**src/rtl/operand_issuer.sv**
```systemverilog
// operand_issuer: queues operand pairs in a small FIFO and issues them one at a time to a
// downstream adder stage, capturing each result into a single-entry output register.
// Optional macro ISSUE_TIMEOUT_EN adds a WAIT-state watchdog that drops a stalled operation
// and raises the sticky err_timeout flag; without it err_timeout is constant 0.
module operand_issuer #(
   parameter int unsigned W       = 8,
   parameter int unsigned DEPTH   = 4,
   parameter int unsigned TIMEOUT = 7
) (
   input  logic         clk,
   input  logic         rst_n,
   input  logic         in_valid,
   output logic         in_ready,
   input  logic [W-1:0] in_a,
   input  logic [W-1:0] in_b,
   output logic         start,
   output logic [W-1:0] a,
   output logic [W-1:0] b,
   input  logic         res_valid,
   input  logic [W-1:0] res_y,
   output logic         out_valid,
   input  logic         out_ready,
   output logic [W-1:0] out_y,
   output logic         err_spurious,
   output logic         err_timeout
);

   localparam int unsigned AW = $clog2(DEPTH);
   localparam logic [AW:0] FullCount = DEPTH[AW:0];

   if (DEPTH < 2 || (DEPTH & (DEPTH - 1)) != 0) begin : g_bad_depth
      $error("DEPTH must be a power of two and at least 2");
   end
   if (TIMEOUT < 2) begin : g_bad_timeout
      $error("TIMEOUT must be at least 2");
   end

   typedef enum logic [1:0] {StIdle, StIssue, StWait} state_e;

   logic [W-1:0]  mem_a [DEPTH];
   logic [W-1:0]  mem_b [DEPTH];
   logic [AW-1:0] wr_ptr_q, rd_ptr_q;
   logic [AW:0]   count_q;
   logic          rdy_q;
   logic          full, empty, push, pop;

   state_e        state_q;
   logic          start_q, out_valid_q, err_spur_q;
   logic [W-1:0]  a_q, b_q, out_y_q;

   // No bypass: a full FIFO refuses a push even when the head pops this cycle.
   // rdy_q keeps in_ready low until the first edge after reset release.
   assign full     = (count_q == FullCount);
   assign empty    = (count_q == '0);
   assign in_ready = rdy_q & ~full;
   assign push     = in_valid & in_ready;
   assign pop      = (state_q == StIssue);

   // FIFO storage; contents need no reset since occupancy is tracked separately.
   always_ff @(posedge clk) begin
      if (push) begin
         mem_a[wr_ptr_q] <= in_a;
         mem_b[wr_ptr_q] <= in_b;
      end
   end

   // FIFO pointers and occupancy; pointers wrap naturally at DEPTH.
   always_ff @(posedge clk or negedge rst_n) begin
      if (!rst_n) begin
         wr_ptr_q <= '0;
         rd_ptr_q <= '0;
         count_q  <= '0;
         rdy_q    <= 1'b0;
      end else begin
         rdy_q <= 1'b1;
         if (push) wr_ptr_q <= wr_ptr_q + 1'b1;
         if (pop)  rd_ptr_q <= rd_ptr_q + 1'b1;
         unique case ({push, pop})
            2'b10:   count_q <= count_q + 1'b1;
            2'b01:   count_q <= count_q - 1'b1;
            default: count_q <= count_q;
         endcase
      end
   end

`ifdef ISSUE_TIMEOUT_EN
   localparam int unsigned CW = $clog2(TIMEOUT);
   logic [CW-1:0] wait_cnt_q;
   logic          err_to_q;
   assign err_timeout = err_to_q;
`else
   assign err_timeout = 1'b0;
`endif

   // Issue FSM with registered outputs; exactly one operation in flight at a time.
   always_ff @(posedge clk or negedge rst_n) begin
      if (!rst_n) begin
         state_q     <= StIdle;
         start_q     <= 1'b0;
         a_q         <= '0;
         b_q         <= '0;
         out_valid_q <= 1'b0;
         out_y_q     <= '0;
         err_spur_q  <= 1'b0;
`ifdef ISSUE_TIMEOUT_EN
         wait_cnt_q  <= '0;
         err_to_q    <= 1'b0;
`endif
      end else begin
         start_q <= 1'b0;
         if (res_valid && state_q != StWait) err_spur_q  <= 1'b1;
         if (out_valid_q && out_ready)       out_valid_q <= 1'b0;
         unique case (state_q)
            StIdle: begin
               // Issue only when the output slot is free or being drained this cycle.
               if (!empty && (!out_valid_q || out_ready)) begin
                  state_q <= StIssue;
                  start_q <= 1'b1;
                  a_q     <= mem_a[rd_ptr_q];
                  b_q     <= mem_b[rd_ptr_q];
               end
            end
            StIssue: begin
               state_q <= StWait;
`ifdef ISSUE_TIMEOUT_EN
               wait_cnt_q <= '0;
`endif
            end
            StWait: begin
               if (res_valid) begin
                  out_y_q     <= res_y;
                  out_valid_q <= 1'b1;
                  state_q     <= StIdle;
               end
`ifdef ISSUE_TIMEOUT_EN
               else if (wait_cnt_q == CW'(TIMEOUT - 1)) begin
                  err_to_q <= 1'b1;
                  state_q  <= StIdle;
               end else begin
                  wait_cnt_q <= wait_cnt_q + 1'b1;
               end
`endif
            end
            default: state_q <= StIdle;
         endcase
      end
   end

   assign start        = start_q;
   assign a            = a_q;
   assign b            = b_q;
   assign out_valid    = out_valid_q;
   assign out_y        = out_y_q;
   assign err_spurious = err_spur_q;

endmodule
```
**config.mk**
```make
export PLATFORM = ihp-sg13g2
export DESIGN_NAME = operand_issuer
export DESIGN_NICKNAME = d
export VERILOG_FILES = /design/src/rtl/operand_issuer.sv
export SDC_FILE = /design/constraint.sdc
export NUM_CORES = 1
export LEC_CHECK = 0
export BUFFER_PORTS_ARGS = -buffer_cell sg13g2_buf_2
export CAP_MARGIN = 5
export CORE_UTILIZATION = 57
export DETAILED_ROUTE_END_ITERATION = 8
export PLACE_DENSITY = 0.82
export REMOVE_ABC_BUFFERS = 1
export SYNTH_ARGS = -nofsm -noshare
export SYNTH_HDL_FRONTEND = slang
export SYNTH_SLANG_ARGS = --single-unit
```
**constraint.sdc**
```tcl
create_clock -name clk -period 1.47 [get_ports clk]
set_clock_uncertainty 0.1 [all_clocks]
set_input_delay 0.2205 -clock clk [delete_from_list [all_inputs] [get_ports clk]]
set_output_delay 0.2205 -clock clk [all_outputs]
set_load 0.01 [all_outputs]
```
==> summary.txt, run 1 <==
STA
  – Max-fanout violation count: 1
  – Worst Tran Pin Value: 0.313 ns
  – Fmax: between 0.7 and 0.8 GHz
  – Final worst-path cycle share: about nine tenths
  – Rel. slew slack: ~90%
  – Post-route minimum period: approximately 1.3 ns
  – RSZ-0062 raised after global routing: no
  – Pins Over Slew Limit: 0
  – Final setup vio count: 0
  – Final Hold Viols: 0

Worst hold path
  – Hold Crit Depth: 2
  – Origin of the worst min-delay path: in_a[2]
  – Worst Hold Endpoint: mem_a[3][2]$_DFFE_PP_
  – Min-delay worst type: input port to flop

Cells and area
  – Area delta synth->final: 24.1%
  – Cell area after layout: 9740 µm²
  – Fraction of layout cells with a size suffix above 1: 20.3%
  – Final Util: 73.7%
  – Ant diodes: 0
  – Final net count: 474

Die
  – DIE HEIGHT: 152 µm
  – Rows: 30
  – CORE AREA: roughly 13000 µm²
  – Die ar.: 23200 µm²
  – Initial Util: 59.3%
  – Tap Count: 0
  – I/O pins: 58
  – Die Span X: 152 µm

Worst setup path
  – R2R Path End: mem_a[3][1]$_DFFE_PP_
  – Reg-to-reg startpoint: count_q[0]$_DFFE_PN0P_
  – Path type of the worst setup path: flop to flop
  – CP delay by family, top: simple AND/OR/NAND/NOR gates
  – Slowest CP cell: dfrbpq_1
  – Largest stage delay, worst path: 0.26 ns
  – CP Buf/Inv Count: 1
  – Crit path DAT: 1.46 ns
  – Setup crit start: count_q[0]$_DFFE_PN0P_
  – R2R setup slack: 0.13 ns
  – Worst-path maximum fanout: 8
  – Crit end category: flop
  – CP Launch Type: flop
  – CP required: around 1.6 ns
  – Worst path cell trace: nor2_1 -> a21oi_2 -> and3_1 -> buf_1 -> mux2_1
  – R2R depth: 5

Logic synthesis
  – Yosys cell types: 31
  – Flop and latch count out of synthesis: 101
  – Synth Cell Area: around 7800 µm²
  – Mean area per synthesized cell: 29.3 µm²
  – Sequential share of the synthesized area: 63.0%
  – YS warnings: 1
  – Cells after Synth: between 200 and 300

GRT
  – GRT overflow: 0
  – Largest net degree at the start of global routing: 17
  – First-pass GRT wire length: 19.5 mm
  – Antenna violations before repair: 0
  – Vias in the first global route: between 2k and 3k
  – GRT Util Overall: 7.45%

Job
  – MaxCap Viol Count: 0

Route
  – Post-Route WL: 12.3 mm
  – Antenna Nets Post-Route: 0
  – DR vias/cell: 5.57
  – Wire length per cell: 27.1 µm
  – Drt first pass iters: 4
  – # DRC: 0
  – First DRT Iteration DRCs: 114
  – Total number of vias: 2529

Place
  – Port Buffer Count: 56
  – Placed cell areas: about 8900 µm²
  – Final GP Congestion: 0.513
  – DP Wirelength: 9.31 mm

Status
  – Failing checks: max-fanout violations
  – Status: finished with violations

Clocking
  – CTS Buffer Depth: 2
  – Post-CTS setup buffers: 0
  – CTS tree: done
  – CTS Buf Count: 17
  – Clock sink count: around 100
  – CTS root buf: buf_4
  – Htree depth: 4
  – Clock transition at path regs: 0.04 ns
  – Clk Latency, worst-skew pair: between 0.3 and 0.4 ns

Power and ir drop
  – PD cells: 1060 nW/µm²
  – Maximum VDD drop: about 0.017 V
  – Lkg Pwr: 298 nW
## layout make-up
cell class / instances / area [µm²]
flip-flops and latches: 101 / 4950
tie cells: 66 / 479
fillers: 510 / 3480
inverters: 2 / 10.9
repair buffers: 108 / 1160
clock inverters: 11 / 59.9
clock buffers: 17 / 392
multi-input cells: 149 / 2690
## power breakdown
group	internal, mW	switching [mW]	total [mW]
Combinational	1.81	0.935	2.74
Clock	0.843	0.651	1.50
Sequential	5.59	0.547	6.14
Total	8.24	2.13	10.4
## layer usage
| metal | GRT usage (%) | up-vias | routed length, µm |
|---|---|---|---|
| Metal5 | 0 | - | 0 |
| Metal1 | - | 1380 | - |
| Metal3 | 11.5 | 24 | 5410 |
| Metal4 | 0 | 0 | 122 |
| Metal2 | 19.2 | 1125 | 6770 |
## metrics by stage
step / hold WS (ns) / worst slack [ns] / setup TNS, ns / std cells / power, mW
after global placement: 0.172 / 0.144 / 0 / 400 / 8.76
after global routing: 0.00285 / 0.0255 / 0 / 454 / 10.9
final: 0.0184 / 0.127 / 0 / 454 / 10.4
after detailed placement: 0.182 / 0.0878 / 0 / 400 / 8.89
after CTS: 0.000805 / 0.119 / 0 / 450 / 10.4
after floorplan: 0.188 / -0.0152 / -0.463 / 318 / 8.03
## registers in the layout, summed over array words and instances, names as in the netlist, 2 cells and up
name      flops
mem_a        32
mem_b        32
rd_ptr_q      2
out_y         8
wr_ptr_q      2
state_q       2
count_q       3
a             8
b             8
## Yosys cell counts
cell	instances	share of area, %
a21o_1	1	0.16
tiehi	1	0.092
a22oi_1	1	0.14
nand2b_1	4	0.46
a21oi_1	2	0.23
nand4_1	2	0.28
nor3_1	3	0.35
buf_8	2	0.60
xor2_1	1	0.18
nor2b_2	1	0.16
nor2b_1	3	0.35
nor4_2	1	0.28
nand3_1	3	0.35
a21oi_2	1	0.18
inv_1	2	0.14
mux2_1	81	19
nand2_1	3	0.28
nand2_2	2	0.28
buf_4	6	1.1
nor2_1	4	0.37
and3_1	1	0.16
nand3b_1	3	0.49
mux4_1	16	7.8
nor4_1	2	0.28
o21ai_1	3	0.35
dfrbpq_1	101	63
tielo	1	0.092
xnor2_1	4	0.74
buf_1	4	0.37
buf_2	2	0.23
mux2_2	7	1.8
## kinds of logic (layout without fill, tap and decap cells)
family | count (synthesis) | in the layout | synth area share [%]
other cells | 2 | 66 | 0.185
mux | 104 | 104 | 28.3
flops | 101 | 101 | 63.0
compound gates | 8 | 8 | 1.06
xor+xnor | 5 | 5 | 0.925
simple gates | 32 | 32 | 4.07
buf+inv | 16 | 138 | 2.45
## timing repair
item / 4_1_cts / 5_1_grt
setup endpoints to repair: 0 / 0
resized for setup: 0 / 0
hold buffers: 22 / 4
endpoints found under the hold margin: 49 / 7
## worst max path at each step
stage / endpoint / slack, ns / cells after the start
2_1_floorplan: mem_a[2][0]$_DFFE_PP_ / -0.02 / 4
3_3_place_gp: mem_a[3][5]$_DFFE_PP_ / 0.14 / 6
3_5_place_dp: mem_a[3][1]$_DFFE_PP_ / 0.09 / 6
4_1_cts: mem_a[3][0]$_DFFE_PP_ / 0.12 / 5
5_1_grt: mem_b[1][7]$_DFFE_PP_ / 0.03 / 5
6_report: mem_a[3][1]$_DFFE_PP_ / 0.13 / 5
## cell usage in the layout, fill, tap and decap left out, types with 4 or more instances in the layout
cell type      Yosys  final
nor2_1             4      4
dlygate4sd3_1      0     26
buf_1              4     19
dfrbpq_1         101    101
inv_1              2     13
nand2b_1           4      4
mux2_2             7      7
mux2_1            81     81
buf_8              2     17
mux4_1            16     16
buf_2              2     60
xnor2_1            4      4
tiehi              1     65
Power figures use the tool's default switching activity.
==> inputs of run 2 (changes only) <==
- REMOVE_ABC_BUFFERS: 1 -> not set
==> run 2 against run 1 <==
The flow still finishes with violations (max-fanout violations); worst hold slack better by 0.070 ns; sequential share of layout area decreased by 0.076 points; global-route usage grew 0.10 points; critical path depth unchanged; critical endpoint is now mem_a[1][6]$_DFFE_PP_; highest routed layer unchanged.
==> summary.txt, run 2 (synthesized netlist as in run 1, its figures left out) <==
Status
  – Status: finished with violations
  – Failing checks: max-fanout violations

STA
  – Setup tns final: 0 ns
  – RSZ-0062 raised after global routing: no
  – Worst Tran Pin Value: around 0.28 ns
  – Final setup vio count: 0
  – Max-fanout violation count: 1
  – Final worst-path cycle share: 92.8%
  – Rel. slew slack: 88.8%
  – Pins Over Slew Limit: 0
  – Final Hold Viols: 0
  – Fmax: roughly 0.73 GHz
  – Post-route minimum period: 1.36 ns

Die
  – DIE HEIGHT: 152 µm
  – Die ar.: 23200 µm²
  – I/O pins: 58
  – Initial Util: 59.3%
  – Rows: 30
  – CORE AREA: about 13000 µm²
  – Tap Count: 0
  – Die Span X: 152 µm

Route
  – # DRC: 0
  – DR vias/cell: roughly 5.7
  – Post-Route WL: 12.5 mm
  – Wire length per cell: 27.6 µm
  – Antenna Nets Post-Route: 0
  – First DRT Iteration DRCs: ~110
  – Total number of vias: 2597
  – Drt first pass iters: 4

Worst setup path
  – R2R setup slack: 0.11 ns
  – Reg-to-reg startpoint: count_q[0]$_DFFE_PN0P_
  – R2R depth: 5
  – Worst-path maximum fanout: 8
  – R2R Path End: mem_a[1][6]$_DFFE_PP_
  – CP required: 1.59 ns
  – CP Launch Type: flop
  – Crit end category: flop
  – Crit path DAT: between 1 and 1.5 ns
  – Path type of the worst setup path: flop to flop

GRT
  – First-pass GRT wire length: 19.7 mm
  – Largest net degree at the start of global routing: 17
  – GRT overflow: 0
  – GRT Util Overall: around 7.6%
  – Vias in the first global route: approximately 2.8k
  – Antenna violations before repair: 0

Cells and area
  – Largest registers: mem_a: 32 flops, mem_b: 32 flops
  – Cell area after layout: just under 10000 µm²
  – Fillers: 509
  – Area delta synth->final: 24.3%
  – Final net count: 472
  – Most common cell after layout, fill and taps aside: dfrbpq_1
  – Ant diodes: 0
  – Fraction of layout cells with a size suffix above 1: between 20% and 30%
  – Most frequent cells in the layout: dfrbpq_1 (101), mux2_1 (81), tiehi (65)
  – Non-Filler Instances: 452

Clocking
  – CTS root buf: buf_4
  – Clock transition at path regs: 0.04 ns
  – CTS tree: done
  – Htree depth: 4
  – Clock sink count: 101
  – CTS Buf Count: 17
  – Post-CTS setup buffers: 0
  – Cts hold-fix bufs: 26
  – CTS Buffer Depth: 2
  – Clk Latency, worst-skew pair: 0.34 ns
  – Resize count post-CTS: 0

Worst hold path
  – Hold Crit Depth: 4
  – Min-delay worst type: input port to flop
  – Worst Hold Endpoint: count_q[2]$_DFFE_PN0P_
  – Origin of the worst min-delay path: in_valid

Power and ir drop
  – Lkg Pwr: between 200 and 300 nW
  – PD cells: 1070 nW/µm²
  – Maximum VDD drop: 0.00812 V

Place
  – Final GP Congestion: 0.525
  – DP Wirelength: 8.92 mm
  – Placed cell areas: 8870 µm²
  – Placed cells: 397
  – Port Buffer Count: 56

Job
  – MaxCap Viol Count: 0
[run 2: per-stage QoR]
stage	hold slack [ns]	utilization, %	total power [mW]	setup WS, ns
2_1_floorplan	0.188	-	8.09	0.260
3_3_place_gp	0.173	67.0	8.78	0.133
3_5_place_dp	0.175	67.0	8.90	0.0922
4_1_cts	0.00347	73.6	10.5	0.0982
5_1_grt	0.0857	73.8	10.9	0.00447
6_report	0.0886	73.8	10.4	0.106
[run 2: where the power goes]
part           internal [mW]  total (mW)  switching, mW
clock                  0.844        1.50          0.653
combinational           1.82        2.78          0.957
sequential              5.59        6.12          0.531
total                   8.26        10.4           2.14
[run 2: layout make-up]
class	count	area (µm²)	area share [%]
inverters	2	10.9	0.112
clock buffers	17	392	4.02
tie cells	66	479	4.91
repair buffers	106	1170	12.0
flip-flops and latches	101	4950	50.7
multi-input cells	149	2690	27.6
clock inverters	11	59.9	0.614
[run 2: worst max path at each step]
stage / end / cells past startpoint / startpoint / slack, ns
floorplan: a[0]$_DFFE_PN0P_ / 4 / count_q[0]$_DFFE_PN0P_ / 0.26
global placement: mem_b[3][7]$_DFFE_PP_ / 6 / in_valid / 0.13
detailed placement: mem_b[1][7]$_DFFE_PP_ / 6 / in_valid / 0.09
CTS: mem_a[1][6]$_DFFE_PP_ / 5 / count_q[0]$_DFFE_PN0P_ / 0.1
global route: mem_a[1][6]$_DFFE_PP_ / 5 / count_q[0]$_DFFE_PN0P_ / 0.004
finish: mem_a[1][6]$_DFFE_PP_ / 5 / count_q[0]$_DFFE_PN0P_ / 0.11
[run 2: routing by layer]
layer   up-vias  GRT usage (%)  wire (µm)
Metal5        -              0          0
Metal2     1210           19.6       6830
Metal4        0              0        106
Metal1     1367              -          -
Metal3       20           11.6       5520
[run 2: critical path, stage by stage (launching register included)]
cell      delay [ns]
dfrbpq_1        0.24
nor2_1          0.16
a21oi_2         0.16
nand3b_1        0.10
buf_1           0.25
mux2_1          0.23
